<file path="config.mk">
export PLATFORM = ihp-sg13g2
export DESIGN_NAME = toggle_event_sync
export DESIGN_NICKNAME = d
export VERILOG_FILES = /design/src/rtl/toggle_event_sync.sv
export SDC_FILE = /design/constraint.sdc
export NUM_CORES = 1
export LEC_CHECK = 0
export BUFFER_PORTS_ARGS = -buffer_cell sg13g2_buf_2
export CAP_MARGIN = 40
export CORE_ASPECT_RATIO = 2
export CORE_MARGIN = 17
export CORE_UTILIZATION = 35
export CTS_CLUSTER_DIAMETER = 80
export DETAILED_ROUTE_END_ITERATION = 10
export PLACE_DENSITY = 0.53
export SYNTH_ARGS = -nofsm -noshare
export SYNTH_HDL_FRONTEND = slang
export SYNTH_SLANG_ARGS = --single-unit
</file>
<file path="constraint.sdc">
create_clock -name i_clk -period 4.22 [get_ports i_clk]
set_clock_uncertainty 0.1 [all_clocks]
set_input_delay 0 -clock i_clk [delete_from_list [all_inputs] [get_ports i_clk]]
set_output_delay 0 -clock i_clk [all_outputs]
set_load 0.005 [all_outputs]
</file>
<file path="src/rtl/toggle_event_sync.sv">
// Multi-channel toggle-event synchronizer: per-channel sync chain and edge detect,
// saturating pending counters, round-robin valid/ready event presentation.
module toggle_event_sync #(
    parameter int NCH         = 4,
    parameter int SYNC_STAGES = 3,
    parameter int CNT_W       = 4,
    localparam int CHW        = ($clog2(NCH) > 1) ? $clog2(NCH) : 1
) (
    input  logic             i_clk,
    input  logic             i_rst,
    input  logic [NCH-1:0]   i_toggle,
    output logic [NCH-1:0]   o_pulse,
    output logic             o_valid,
    output logic [CHW-1:0]   o_chan,
    input  logic             i_ready,
    output logic [NCH-1:0]   o_overflow,
    input  logic             i_clr_ovf
);

    localparam int             MW      = $clog2(SYNC_STAGES + 1);
    localparam logic [CNT_W-1:0] CNT_MAX = '1;
    localparam logic [CHW-1:0] LAST_CH = CHW'(NCH - 1);
    localparam logic [CHW:0]   NCH_W   = (CHW + 1)'(NCH);

    logic [SYNC_STAGES-1:0][NCH-1:0] r_sync;
    logic [MW-1:0]                   r_mask_cnt;
    logic [NCH-1:0][CNT_W-1:0]       r_cnt;
    logic [NCH-1:0]                  r_ovf;
    logic                            r_valid;
    logic [CHW-1:0]                  r_chan;
    logic [CHW-1:0]                  r_ptr;

    logic [NCH-1:0][CNT_W-1:0]       w_cnt_next;
    logic [NCH-1:0]                  w_ovf_set;
    logic [NCH-1:0]                  w_pulse;
    logic [NCH-1:0]                  w_dec;
    logic                            w_mask;
    logic                            w_accept;
    logic                            w_load;
    logic                            w_sel_vld;
    logic [CHW-1:0]                  w_sel_chan;
    logic [CHW-1:0]                  w_start;
    logic [CHW:0]                    w_sum;

    // Mask stays up until the chains have refilled with post-reset samples.
    assign w_mask   = (r_mask_cnt != MW'(SYNC_STAGES));
    assign w_pulse  = (r_sync[SYNC_STAGES-1] ^ r_sync[SYNC_STAGES-2]) & {NCH{~w_mask}};
    assign w_accept = r_valid & i_ready;
    assign w_load   = ~r_valid | w_accept;
    assign w_start  = w_accept ? ((r_chan == LAST_CH) ? '0 : r_chan + CHW'(1)) : r_ptr;

    always_comb begin
        w_cnt_next = r_cnt;
        w_ovf_set  = '0;
        w_dec      = '0;
        for (int c = 0; c < NCH; c++) begin
            w_dec[c] = w_accept && (r_chan == CHW'(c));
            if (w_pulse[c] && !w_dec[c]) begin
                if (r_cnt[c] == CNT_MAX) begin
                    w_ovf_set[c] = 1'b1;
                end else begin
                    w_cnt_next[c] = r_cnt[c] + CNT_W'(1);
                end
            end else if (w_dec[c] && !w_pulse[c]) begin
                w_cnt_next[c] = r_cnt[c] - CNT_W'(1);
            end
        end
    end

    // Round-robin pick over post-update counts, starting after the last accepted channel.
    always_comb begin
        w_sel_vld  = 1'b0;
        w_sel_chan = '0;
        w_sum      = '0;
        for (int i = 0; i < NCH; i++) begin
            w_sum = {1'b0, w_start} + (CHW + 1)'(i);
            if (w_sum >= NCH_W) begin
                w_sum = w_sum - NCH_W;
            end
            if (!w_sel_vld && (w_cnt_next[w_sum[CHW-1:0]] != '0)) begin
                w_sel_vld  = 1'b1;
                w_sel_chan = w_sum[CHW-1:0];
            end
        end
    end

    always_ff @(posedge i_clk or posedge i_rst) begin
        if (i_rst) begin
            r_sync     <= '0;
            r_mask_cnt <= '0;
            r_cnt      <= '0;
            r_ovf      <= '0;
            r_valid    <= 1'b0;
            r_chan     <= '0;
            r_ptr      <= '0;
        end else begin
            r_sync <= {r_sync[SYNC_STAGES-2:0], i_toggle};
            if (w_mask) begin
                r_mask_cnt <= r_mask_cnt + MW'(1);
            end
            r_cnt <= w_cnt_next;
            r_ovf <= (r_ovf & ~{NCH{i_clr_ovf}}) | w_ovf_set;
            if (w_accept) begin
                r_ptr <= w_start;
            end
            if (w_load) begin
                r_valid <= w_sel_vld;
                r_chan  <= w_sel_chan;
            end
        end
    end

    assign o_pulse    = w_pulse;
    assign o_valid    = r_valid;
    assign o_chan     = r_chan;
    assign o_overflow = r_ovf;

endmodule

</file>
# Word level (Yosys, flattened, before mapping)
# Index checks and enable logic that the tools add are counted.
# Widths: inputs -> output; s select.
# classes
n_bitwise,9
eq_ne,8
mux,42
add_sub_neg,17
magnitude_cmp,8
reduce_logical,31
# op_table
op,n
$mux 4,16
$bmux 4 s2,4
$mux 2,10
$add 4x1->4 const B,4
$eq 4x4->1 const B,4
$reduce_bool 4->1,4
$sub 4x1->4 const B,4
$logic_and 1x1->1,15
$lt 2x3->1 const B,4
$mux 1,12
$logic_not 1->1,11
$ge 3x3->1 const B,3
$and 4x4->4,2
$sub 2x1->2 const B,4
$add 2x2->3 const B,2
$add 2x1->2 const B,2
$eq 2x2->1 const B,2
$not 4->4,1
$or 4x4->4,1
$xor 4x4->4,1
$add 2x1->3 const B,1
$ge 2x3->1 const B,1
$eq 2x1->1 const B,1
$logic_not 2->1,1
other kinds (4),5
# totals
inputBits,8
reg_bits,39

# Logic depth before layout (Yosys ltp)
# Gate-level depths: netlist (run 1).
# depth
depth_word,20
mapped_depth,11
depth_no_buf,9

# Least setup slack after synthesis (run 1)
# OpenSTA, ideal clock, no wires.
# synth_path
kind,flip-flop to flip-flop
startpoint,"register r_chan[0], in the netlist o_chan[0]"
endpoint,"register r_chan[0], in the netlist o_chan[0]"
setup_slack_ns,2.820
required_ns,3.998
setup_ns,0.122
path_stages_with_launch,8
arrival_ns,1.178
n_path_buf,0
period_less_slack_ns,1.400
cell_sequence,dfrbpq_1 > nand3_1 > or4_1 > a21o_1 > a221oi_1 > nor4_1 > a21o_1 > mux2_1
# synth_between
elab_chain_cells,18
word_cells_on_any_way,71
# synth_lines
item,line_no,source
start: declaration,30,logic [CHW-1:0] r_chan;
start signal: assignment,108,r_chan <= w_sel_chan;
"parallel branches: the longest is 17 deep, another holds $add 2x1->3",n/a,
$mux 2 *,80,if (!w_sel_vld && (w_cnt_next[w_sum[CHW-1:0]] != '0)) begin
# Mark *: on every way between the ends. The select of a mux whose other input is x is not followed.
# A chain may end at the register's enable or synchronous reset.

# Worst setup path in the final report (run 1)
# layout_path
startpoint,"register r_chan[0], in the netlist o_chan[0]"
endpoint,"register r_valid, in the netlist o_valid"
# layout_between
elab_chain_cells,18
word_cells_on_any_way,68
# layout_lines
item,line_no,source
"parallel branches: the longest is 17 deep, another holds $add 2x1->3",n/a,
$mux 1 *,80,
end signal: assignment,107,r_valid <= w_sel_vld;
end: declaration,29,logic r_valid;
# Marks and branches as above.

==> results of run 1 <==
-- power groups by stage --
stage                     registers, mW  clock network (mW)  logic [mW]
after detailed placement          0.654                   0       0.323
after CTS                         0.651               0.261       0.328
after global placement            0.656                   0       0.323
final                             0.651               0.255       0.326
after floorplan                   0.633                   0       0.278
after global routing              0.660               0.276       0.368
-- placed cells by master (no fill, tap or decap), types with 2 or more instances in the layout --
cell type and count:
nor4_1 3, nand3_1 12, buf_1 14, a221oi_1 5
buf_8 9, nor3_1 8, and3_1 2, nand3b_1 4
nor2_2 3, nand2b_1 15, nand2_1 15, dfrbpq_1 39
buf_2 18, dlygate4sd3_1 6, nor2b_1 6, nor2_1 16
or2_1 8, or4_1 2, o21ai_1 27, a22oi_1 2
xnor2_1 6, and2_1 9, nand4_1 8, a21oi_1 17
xor2_1 3, mux2_1 6, nand2_2 4, a21o_1 8
inv_1 17
-- worst register-to-register path, stage by stage, from the launching register on --
cell,delay (ps)
dfrbpq_1,250
nand3_1,240
nor2_2,180
o21ai_1,120
a21oi_1,250
mux4_1,240
nand3_1,80
or2_1,100
-- worst paths after layout --
path                                  startpoint                    end  slack, ps  cells past startpoint
min reg2reg                  r_sync[3]$_DFF_PP0_    r_sync[7]$_DFF_PP0_         90                      0
min                                      i_ready  o_chan[0]$_DFFE_PP0P_         70                      3
max reg2reg                o_chan[0]$_DFFE_PP0P_    o_valid$_DFFE_PP0P_       2550                      7
max                        o_chan[0]$_DFFE_PP0P_    o_valid$_DFFE_PP0P_       2550                      7
min in group asynchronous                  i_rst    r_sync[1]$_DFF_PP0_        380                      3
max in group asynchronous                  i_rst     r_cnt[6]$_DFF_PP0_       3090                      5
-- area by class of cell --
cell class                 instances  area [sq um]
fill                             754          6982
clock buffer                       9         212.3
inverter                          17         94.35
multi-input combinational        193          1972
timing repair buffer              38         362.9
sequential                        39          1911
clock inverter                     1         5.443
-- metrics by stage --
| stage | instance area (sq um) | util (%) | hold slack [ps] |
|---|---|---|---|
| after floorplan | 4111 | - | -67.77 |
| after global placement | 4242 | 36.76 | -8.882 |
| after detailed placement | 4242 | 36.76 | -8.727 |
| after CTS | 4558 | 39.50 | 69.20 |
| after global routing | 4558 | 39.50 | 90.93 |
| final | 4558 | 39.50 | 73.40 |
-- synthesized netlist by cell type --
cell       n  share of area (%)
dfrbpq_1  39                 46
o21ai_1   27                6.0
a21oi_1   17                3.8
inv_1     16                2.1
nor2_1    16                2.8
nand2_1   15                2.6
nand2b_1  15                3.3
nand3_1   12                2.6
and2_1     9                2.0
a21o_1     8                2.5
nand4_1    8                2.1
nor3_1     8                1.8
or2_1      8                1.8
mux2_1     6                2.6
nor2b_1    6                1.3
xnor2_1    6                2.1
a221oi_1   5                1.8
buf_2      5                1.1
buf_4      4                1.4
nand2_2    4                1.1
nand3b_1   4                1.2
nor2_2     3               0.79
nor4_1     3               0.79
xor2_1     3                1.1
a22oi_1    2               0.53
and3_1     2               0.62
or4_1      2               0.71
buf_1      1               0.18
buf_8      1               0.57
inv_2      1               0.18
mux4_1     1               0.93
nor4_2     1               0.53
or2_2      1               0.26
or3_2      1               0.35
-- state kept, by name, summed over array words and instances, names as in the netlist --
name        flops
r_sync         12
r_mask_cnt      2
o_overflow      4
r_cnt          16
r_ptr           2
o_chan          2
o_valid         1
-- repair_timing --
item                                   4_1_cts  5_1_grt
resized for setup                            0        0
endpoints found under the hold margin       10        0
hold buffers                                 6        0
-- metal layers --
layer	up-vias	wire length [um]
Metal1	1008	-
Metal2	822	4333
Metal3	39	2492
Metal4	0	351
Metal5	-	0
-- kinds of logic after synthesis --
kind of cell    Yosys count  share of synthesized area (%)
compound gates           59                          14.47
flops                    39                          46.47
xor+xnor                  9                          3.177
simple gates            118                          26.74
buf+inv                  28                          5.561
mux                       7                          3.575
==> summary by stage, run 1 <==
Status
The flow ran to the end, and the final reports show no timing, DRC or antenna violations.

Setup path
Along the worst path, the maximum fanout reaches 6. Data on the critical path arrives at its endpoint at 1630 ps. STA classifies the critical path startpoint as a flop. The critical path contains buffers and inverters numbering 0 combined.

The kind of cell with the highest combined delay on the critical path is simple AND/OR/NAND/NOR gates. Traced cell by cell, the critical path runs through nand3_1, nor2_2, o21ai_1, a21oi_1, mux4_1, nand3_1, or2_1. The library cell appearing most often on the critical path is nand3_1. The kind of critical path is reg2reg. The stage delay of the slowest cell on the critical path is 250 ps. The slowest cell on the critical path is dfrbpq_1.

The critical path required time is 4180 ps. The critical path endpoint category is a flop.

Logic synthesis
The share of synthesized area occupied by flip-flops and latches is 46.47%. The number of distinct library cells after synthesis is 34. The flip-flop and latch count after synthesis is 39.

For this run, the number of Yosys warnings is 1. Summing every instance area after synthesis gives 4111 sq um. The number of nets handed over by synthesis was 268. The number of standard cells after synthesis is 260. After synthesis, the mean cell area works out to 15.81 sq um.

Min path
The tightest min-delay check is of the in2reg type.

Floorplanning
The number of tap cells added at floorplan is 0. The core region is 11540 sq um. The number of placement rows is 40. The horizontal extent of the die is 110.6 um. In this run the vertical extent of the chip is 187.3 um. The number of top-level pins is 19. The die area is 20720 sq um.

For this configuration, the core starts out at a cell density of 35.63%.

Placement
Timing analysis after detailed placement gives a worst setup slack of 2527 ps. In this run the tool buffered the top-level ports with 18 buffer cells. The half-perimeter wire length after placement is 5518 um. The cell count after placement is 281. The weighted congestion at the end of routability-driven global placement is 0.4790.

Global route
The first global-routing pass estimated 11610 um of wire. The initial antenna violation count is 0. The layer flagged by global routing as most heavily used is Metal2. The number of global-route vias before repair is 1809. The Metal3 routing resource usage after global routing is 6.162%.

Global routing consumed, on the Metal4 layer, 0% of the routing resources. Entering global routing, the biggest net connects 9 pins. The global-route total usage across every layer is 5.140%.

Global routing consumed, on the Metal2 layer, 15.49% of the routing resources. The global-route congestion overflow total is 0.

STA
The number of max-fanout violations in the final report is 0. The worst-case setup margin in the final layout is 2548 ps. For the finished layout, the period the worst path requires is 1672 ps.

The final number of max-transition violations was 0. The pin slew with the least headroom to its limit is 283.1 ps. For the final routed database, the setup TNS stands at 0 ps.

The number of endpoints failing setup at the final stage is 0. The final cycle utilization of the critical path is 39.61%. The top achievable clock speed is 0.5982 GHz. The worst relative slew slack is 88.71%. The number of endpoints with negative hold slack in the final report is 0. Setup repair after global routing left no endpoint under its margin.

Clock network
The tree is rooted in a buf_8. TritonCTS built the clock tree. TritonCTS created 9 clock buffers. The maximum count of clock buffers along a single path is 2. The number of setup buffers added after CTS is 0. The clock transition time at the flip-flop clock pins of the worst setup and hold paths is 30 ps. The H-tree generated during clock tree synthesis spans 3 levels. The number of clock sinks seen by CTS is 39. Clock latency on the worst-skew pair, taken at its later pin, is 170 ps.

Power and ir drop
The switching power summed over all nets is 330.6 uW. In this run switching power makes up 26.84% of total power. For this design the static power due to leakage is 454.8 nW. The internal power contribution is 900.7 uW.

IR analysis of the VDD net gives a maximum drop of 0.9449 mV. The part of the power in registers is 52.8%. The design draws 1.232 mW. Combinational logic burns 26.5% of the power. Power spread over the standard cell area amounts to 270.3 nW/um^2. Per report_power, the clock group accounts for 20.7% of the total.

Route
The routed layout has 1869 vias. After detailed routing, the average wire length per cell comes to 24.16 um. The post-detailed-route DRC marker count is 0. The detailed router's first-iteration violation count is 129. The routed wire length is 7176 um. The post-detailed-route via-to-cell ratio is 6.293.

The remaining antenna violation count is 0. The first detailed-routing pass took 4 iterations.

Cells and area
0 antenna diodes ended up in the layout. The share of post-route cells with drive strength above 1 is 12.79%. Relative to the synthesized area, the layout overhead comes to 10.86%.

The net count reported at finish is 306. The finished layout holds 297 standard cells, fillers aside.

Run
The number of maximum-capacitance violations is 0.
(Power assumes the default switching activity.)
==> run 2: changes to the inputs <==
- clock period: 4.22 -> 1.55 ns (I/O delays scaled with it)
==> run 2 against run 1 <==
  * Global-route usage grew 0.31 points
  * Die area is the same
  * First-iteration DRC count shrank 27%
  * Final cell count grew 5.7%
  * Design area grew 3.5%
  * Via count grew 6.2%
  * Utilization grew 1.4 points
  * Hold slack gained 2.7 ps
  * Wire length grew 5.8%
  * Register-to-register slack lost 2500 ps
  * Non-clock buffer count grew 17
  * Sequential power grew to 2.7 times the previous value
  * Critical endpoint is now o_chan[0]$_DFFE_PP0P_
==> summary by stage, run 2 (synthesis results as in run 1) <==
Status
Result of the run: finished, final reports clean (unchanged).

Setup path
The slowest cell on the critical path is or4_1 (was dfrbpq_1). The kind of critical path is reg2reg (unchanged). The sort of element at the start of the critical path is a flop (unchanged). The critical path endpoint category is a flop (unchanged). The library cell appearing most often on the critical path is a21o_1 (was nand3_1).

The stage delay of the slowest cell on the critical path was 230 ps (was 250 ps). The critical path required time is 1510 ps (was 4180 ps). The worst path arrival time is 1460 ps (was 1630 ps).

Crit path cell chain: nand3_1, or4_1, a21o_1, a221oi_1, nor4_1, a21o_1, mux2_1 (was nand3_1, nor2_2, o21ai_1, a21oi_1, mux4_1, nand3_1, or2_1). The highest net fanout along the worst path is 5 (was 6).

Power and ir drop
The relative contribution of combinational cells to total power came to 28.3% (was 26.5%). The internal power contribution is 2.495 mW (was 900.7 uW). The ratio of total power to cell area came to 726.0 nW/um^2 (was 270.3 nW/um^2). The maximum ir drop on the vdd rail is 6.440 mV (was 0.9449 mV). The reported leakage power is 445.7 nW (was 454.8 nW). The part of the power in registers came to 51.4% (was 52.8%). The switching power summed over all nets was 931.3 uW (was 330.6 uW).

The switching power as a share of total power is 27.18% (was 26.84%). The clock network power share is 20.3% (was 20.7%).

Floorplanning
The horizontal extent of the die is 110.6 um (unchanged). The number of tap cells added at floorplan is 0 (unchanged). The overall die height is 187.3 um (unchanged). The number of top-level pins is 19 (unchanged). The die area came to 20720 sq um (unchanged). The total core area is 11540 sq um (unchanged).

The initial core utilization was 35.63% (unchanged). The number of placement rows was 40 (unchanged).

Clock network
The H-tree level count was 3 (unchanged). The number of clock sinks seen by CTS is 39 (unchanged). The maximum count of clock buffers along a single path is 2 (unchanged).

The clock transition time at the flip-flop clock pins of the worst setup and hold paths is 30 ps (about the same). The cell chosen for the clock root is buf_8 (unchanged). The clock insertion delay at the later pin of the skew report is 170 ps (about the same). The total clock buffers created by CTS is 9 (unchanged).

The clock tree from TritonCTS is built (unchanged).

Global route
The global-route total usage across every layer is 5.450% (was 5.140%). The global-route congestion overflow total is 0 (unchanged). The number of global-route vias before repair was 1876 (was 1809). The first-pass GRT wire length is 12200 um (was 11610 um). The initial antenna violation count was 0 (unchanged).

The largest net degree at the start of global routing is 9 (unchanged).

STA
The post-route worst hold slack is 76.13 ps (was 73.40 ps). The pin slew with the least headroom to its limit is 253.5 ps (was 283.1 ps). The worst relative slew slack is 89.89% (was 88.71%). Unrepaired setup endpoints after global routing: yes (was no). The top achievable clock speed is 0.6656 GHz (was 0.5982 GHz).

The number of endpoints with negative hold slack in the final report is 0 (unchanged). The number of endpoints failing setup at the final stage is 0 (unchanged). The final cycle utilization of the critical path is 96.93% (was 39.61%). The final sum of negative setup slack was 0 ps (unchanged). The post-route minimum period came to 1502 ps (was 1672 ps). The number of max-fanout violations in the final report is 0 (unchanged). The final number of max-transition violations is 0 (unchanged).

Cells and area
Most frequent cells in the layout: 37 x dfrbpq_1, 28 x buf_1, 27 x o21ai_1 (was 39 x dfrbpq_1, 27 x o21ai_1, 18 x buf_2). The area growth from synthesis to final layout is 14.78% (was 10.86%). The most common cell after layout, fill and taps aside is dfrbpq_1 (unchanged). The non-filler instance count after layout was 314 (was 297).

The largest register by flop count was r_cnt (unchanged). The area of all placed cells without fillers is 4719 sq um (was 4558 sq um). The net count reported at finish is 323 (was 306). The share of post-route cells with drive strength above 1 is 14.97% (was 12.79%). The number of flip-flops under the largest register name is 16 (unchanged). The number of inserted diodes is 0 (unchanged).

Placement
The area of placed instances is 4347 sq um (was 4242 sq um). The cell count after placement is 295 (was 281). The half-perimeter wire length after placement is 5927 um (was 5518 um). The weighted congestion at the end of routability-driven global placement was 0.4781 (was 0.4790).

The number of port buffers was 18 (unchanged).

Route
The post-detailed-route DRC marker count is 0 (unchanged). The first-pass iteration count of the detailed router is 4 (unchanged). The detailed router's first-iteration violation count was 94 (was 129). The post-detailed-route via-to-cell ratio came to 6.322 (was 6.293). The routed wire length is 7589 um (was 7176 um). The remaining antenna violation count is 0 (unchanged). The routed wirelength normalized by instance count was 24.17 um (was 24.16 um).

The number of vias in the routed layout is 1985 (was 1869).

Run
The number of maximum-capacitance violations is 0 (unchanged).

Min path
The class of the tightest hold or removal check is in2reg (unchanged).
-- run 2: cell count changes in the layout (fill, tap and decap cells not counted), sizes merged --
cell | previous run | this run
buf | 41 | 58
-- run 2: repair_timing --
item / in CTS / in global routing
setup endpoints to repair: 0 / 4
setup buffers: 0 / 3
gates resized for setup: 0 / 6
endpoints found under the hold margin: 11 / 0
hold buffers: 6 / 0
-- run 2: per-layer routing --
metal	GRT usage, %	vias up	routed length (um)
Metal5	0	-	0
Metal3	6.301	44	2550
Metal4	0	0	276
Metal2	16.73	889	4762
Metal1	-	1052	-
-- run 2: cell type report --
| class | count | area (sq um) |
|---|---|---|
| clock buffer | 9 | 212.3 |
| sequential | 39 | 1914 |
| inverter | 17 | 94.35 |
| fill | 754 | 6820 |
| timing repair buffer | 55 | 497.1 |
| clock inverter | 1 | 5.443 |
| multi-input combinational | 193 | 1996 |
-- run 2: final timing paths --
| check | from | to | slack [ps] | cells past startpoint |
|---|---|---|---|---|
| worst max-delay path | o_chan[0]$_DFFE_PP0P_ | o_chan[0]$_DFFE_PP0P_ | 50 | 7 |
| min in group asynchronous | i_rst | r_sync[1]$_DFF_PP0_ | 390 | 3 |
| worst max register to register | o_chan[0]$_DFFE_PP0P_ | o_chan[0]$_DFFE_PP0P_ | 50 | 7 |
| worst min register to register | r_sync[1]$_DFF_PP0_ | r_sync[5]$_DFF_PP0_ | 90 | 0 |
| max in group asynchronous | i_rst | r_cnt[7]$_DFF_PP0_ | 480 | 5 |
| worst min-delay path | i_ready | o_chan[0]$_DFFE_PP0P_ | 80 | 3 |
-- run 2: critical path: cells and delay by family, from the launching register on --
family             cells  cell delay, ps
DFF                    1             200
muxes                  1             110
and+or+nand+nor        3             490
AOI/OAI and AO/OA      3             480
-- run 2: power groups by stage --
stage	logic, mW	registers, mW	clock network, mW
2_1_floorplan	0.757	1.72	0
3_3_place_gp	0.931	1.77	0
3_5_place_dp	0.934	1.77	0
4_1_cts	0.954	1.76	0.720
5_1_grt	1.09	1.79	0.754
6_report	0.968	1.76	0.696
-- run 2: metrics by stage --
step / total power, mW / setup WS (ps) / utilization, %
after floorplan: 2.481 / 150.2 / -
after global placement: 2.697 / 12.97 / 37.67
after detailed placement: 2.703 / 22.17 / 37.67
after CTS: 3.432 / 10.34 / 40.41
after global routing: 3.636 / -39.99 / 40.90
final: 3.426 / 47.65 / 40.90
==> run 3: changes to the inputs <==
- CORE_UTILIZATION: 35 -> 45
- PLACE_DENSITY: 0.53 -> 0.65
==> run 3 against run 2 <==
  * Fmax rose by 4.2%
  * Non-clock buffer count is 4 higher
  * Wire length fell by 3.6%
  * Via count fell by 0.96%
  * Critical endpoint is now o_chan[1]$_DFFE_PP0P_
  * Largest cell class unchanged
  * Highest routed layer is now Metal5
==> summary by stage, run 3 (synthesis results as in run 1) <==
Clock network
The cell chosen for the clock root is buf_4 (was buf_8). The number of clock sinks seen by CTS is 39 (unchanged). The total clock buffers created by CTS was 9 (unchanged). The clock tree from TritonCTS is built (unchanged). The clock transition time at the flip-flop clock pins of the worst setup and hold paths was 40 ps (was 30 ps). The clock insertion delay at the later pin of the skew report is 230 ps (was 170 ps). The H-tree level count came to 3 (unchanged).

The maximum count of clock buffers along a single path is 2 (unchanged).

Cells and area
The area growth from synthesis to final layout is 13.59% (was 14.78%). The area of all placed cells without fillers was 4670 sq um (was 4719 sq um). The final design utilization is 52.53% (was 40.90%). Most frequent cells in the layout: 37 x dfrbpq_1, 29 x buf_1, 27 x o21ai_1 (was 37 x dfrbpq_1, 28 x buf_1, 27 x o21ai_1). The number of fill cells in the layout was 552 (was 754).

The total area of multi-input combinational cells is 1987 sq um (was 1996 sq um). The largest register by flop count is r_cnt (unchanged). The number of inserted diodes is 0 (unchanged). The share of post-route cells with drive strength above 1 came to 15.41% (was 14.97%). The sequential cell area came to 1914 sq um (unchanged). The most common cell after layout, fill and taps aside is dfrbpq_1 (unchanged). The net count reported at finish is 327 (was 323). The number of flip-flops under the largest register name is 16 (unchanged).

Floorplanning
The overall die height is 169.2 um (was 187.3 um). The total core area was 8891 sq um (was 11540 sq um). The horizontal extent of the die is 101.6 um (was 110.6 um). The initial core utilization is 46.24% (was 35.63%). The die area is 17190 sq um (was 20720 sq um). The number of top-level pins was 19 (unchanged). The number of tap cells added at floorplan is 0 (unchanged). The number of placement rows is 35 (was 40).

STA
The number of endpoints failing setup at the final stage is 0 (unchanged). The top achievable clock speed is 0.6935 GHz (was 0.6656 GHz). The final number of max-transition violations is 0 (unchanged).

The number of endpoints with negative hold slack in the final report was 0 (unchanged). The pin slew with the least headroom to its limit is 255.7 ps (was 253.5 ps). The final sum of negative setup slack is 0 ps (unchanged).

The worst relative slew slack was 89.80% (was 89.89%). The post-route minimum period is 1442 ps (was 1502 ps). The number of max-fanout violations in the final report is 0 (unchanged).

The final cycle utilization of the critical path is 93.03% (was 96.93%).

Route
The number of vias in the routed layout was 1966 (was 1985). The routed wirelength normalized by instance count is 23.01 um (was 24.17 um). The detailed router's first-iteration violation count is 179 (was 94). The first-pass iteration count of the detailed router is 4 (unchanged). The post-detailed-route DRC marker count is 0 (unchanged). The remaining antenna violation count was 0 (unchanged). The post-detailed-route via-to-cell ratio is 6.182 (was 6.322). The routed wire length was 7317 um (was 7589 um).

Setup path
The stage delay of the slowest cell on the critical path is 220 ps (was 230 ps). The kind of critical path is reg2reg (unchanged). The critical path required time came to 1550 ps (was 1510 ps). The kind of cell with the highest combined delay on the critical path is simple AND/OR/NAND/NOR gates (unchanged).

The slowest cell on the critical path is nor2b_1 (was or4_1). The worst reg2reg path depth came to 7 (unchanged). The worst path arrival time is 1440 ps (was 1460 ps). Crit path cell chain: nor2b_1, nand4_1, a21o_1, a221oi_1, o21ai_1, and2_1, o21ai_1 (was nand3_1, or4_1, a21o_1, a221oi_1, nor4_1, a21o_1, mux2_1).

The logic depth of the worst path, buffers included is 7 (unchanged). The total buffers and inverters traversed by the critical path is 0 (unchanged). The library cell appearing most often on the critical path is o21ai_1 (was a21o_1). The highest net fanout along the worst path is 4 (was 5).

The sort of element at the start of the critical path is a flop (unchanged). The critical path endpoint category is a flop (unchanged).

Power and ir drop
The reported leakage power was 281.4 nW (was 445.7 nW). The ratio of total power to cell area is 680.7 nW/um^2 (was 726.0 nW/um^2). The maximum ir drop on the vdd rail is 7.156 mV (was 6.440 mV).

Global route
The largest net degree at the start of global routing is 9 (unchanged). The initial antenna violation count is 0 (unchanged). The first-pass GRT wire length is 11920 um (was 12200 um). The global-route total usage across every layer is 6.508% (was 5.450%).

The global-route congestion overflow total came to 0 (unchanged). The number of global-route vias before repair was 1847 (was 1876).

Placement
The half-perimeter wire length after placement is 5702 um (was 5927 um). The weighted congestion at the end of routability-driven global placement is 0.4711 (was 0.4781). The number of port buffers came to 18 (unchanged).

The area of placed instances was 4326 sq um (was 4347 sq um).

Min path
The class of the tightest hold or removal check is reg2reg (was in2reg). The cell count of the worst hold path is 0 (was 3).

Status
Result of the run: finished, final reports clean (unchanged).

Run
The number of maximum-capacitance violations is 0 (unchanged).
-- run 3: changes by cell type in the layout (fill, tap and decap cells not counted), sizes merged --
cell	before	now
buf	58	61
dlygate4sd3	6	7
-- run 3: area by class of cell --
class                      instances  share of cell area (%)
inverter                          17                   2.020
clock inverter                     1                  0.1166
timing repair buffer              59                   11.54
clock buffer                       9                   2.797
sequential                        39                   40.99
multi-input combinational        193                   42.54
-- run 3: power breakdown --
group / total [mW] / internal [mW] / switching (mW)
logic: 0.988 / 0.440 / 0.549
registers: 1.75 / 1.63 / 0.117
clock network: 0.441 / 0.215 / 0.226
-- run 3: final timing paths --
kind / startpoint / to / slack, ps
worst min register to register: r_sync[1]$_DFF_PP0_ / r_sync[5]$_DFF_PP0_ / 100
worst max register to register: o_chan[1]$_DFFE_PP0P_ / o_chan[1]$_DFFE_PP0P_ / 110
max in group asynchronous: i_rst / r_ptr[1]$_DFFE_PP0P_ / 560
worst min-delay path: r_sync[1]$_DFF_PP0_ / r_sync[5]$_DFF_PP0_ / 100
worst max-delay path: o_chan[1]$_DFFE_PP0P_ / o_chan[1]$_DFFE_PP0P_ / 110
min in group asynchronous: i_rst / r_sync[1]$_DFF_PP0_ / 260
-- run 3: through the flow --
step | cells | total power [mW] | hold WS (ps) | worst slack (ps)
after floorplan | 260 | 2.481 | -67.77 | 150.2
after global placement | 292 | 2.684 | -9.315 | 40.69
after detailed placement | 292 | 2.705 | -8.688 | -23.55
after CTS | 309 | 3.165 | 102.2 | 9.551
after global routing | 318 | 3.387 | 98.60 | -0.1434
final | 318 | 3.179 | 98.89 | 108.0
-- run 3: layer usage --
layer	wire length (um)	global-route usage, %	share of wire [%]
Metal3	2392	7.113	33
Metal2	4426	20.80	60
Metal5	4	0	0.055
Metal4	494	0.2897	6.8
-- run 3: repair_timing --
item | 4_1_cts | 5_1_grt
endpoints found under the hold margin | 10 | 0
gates resized for setup | 1 | 6
hold buffers | 7 | 0
setup endpoints to repair | 1 | 7
pin swaps | 0 | 12
setup buffers | 0 | 9
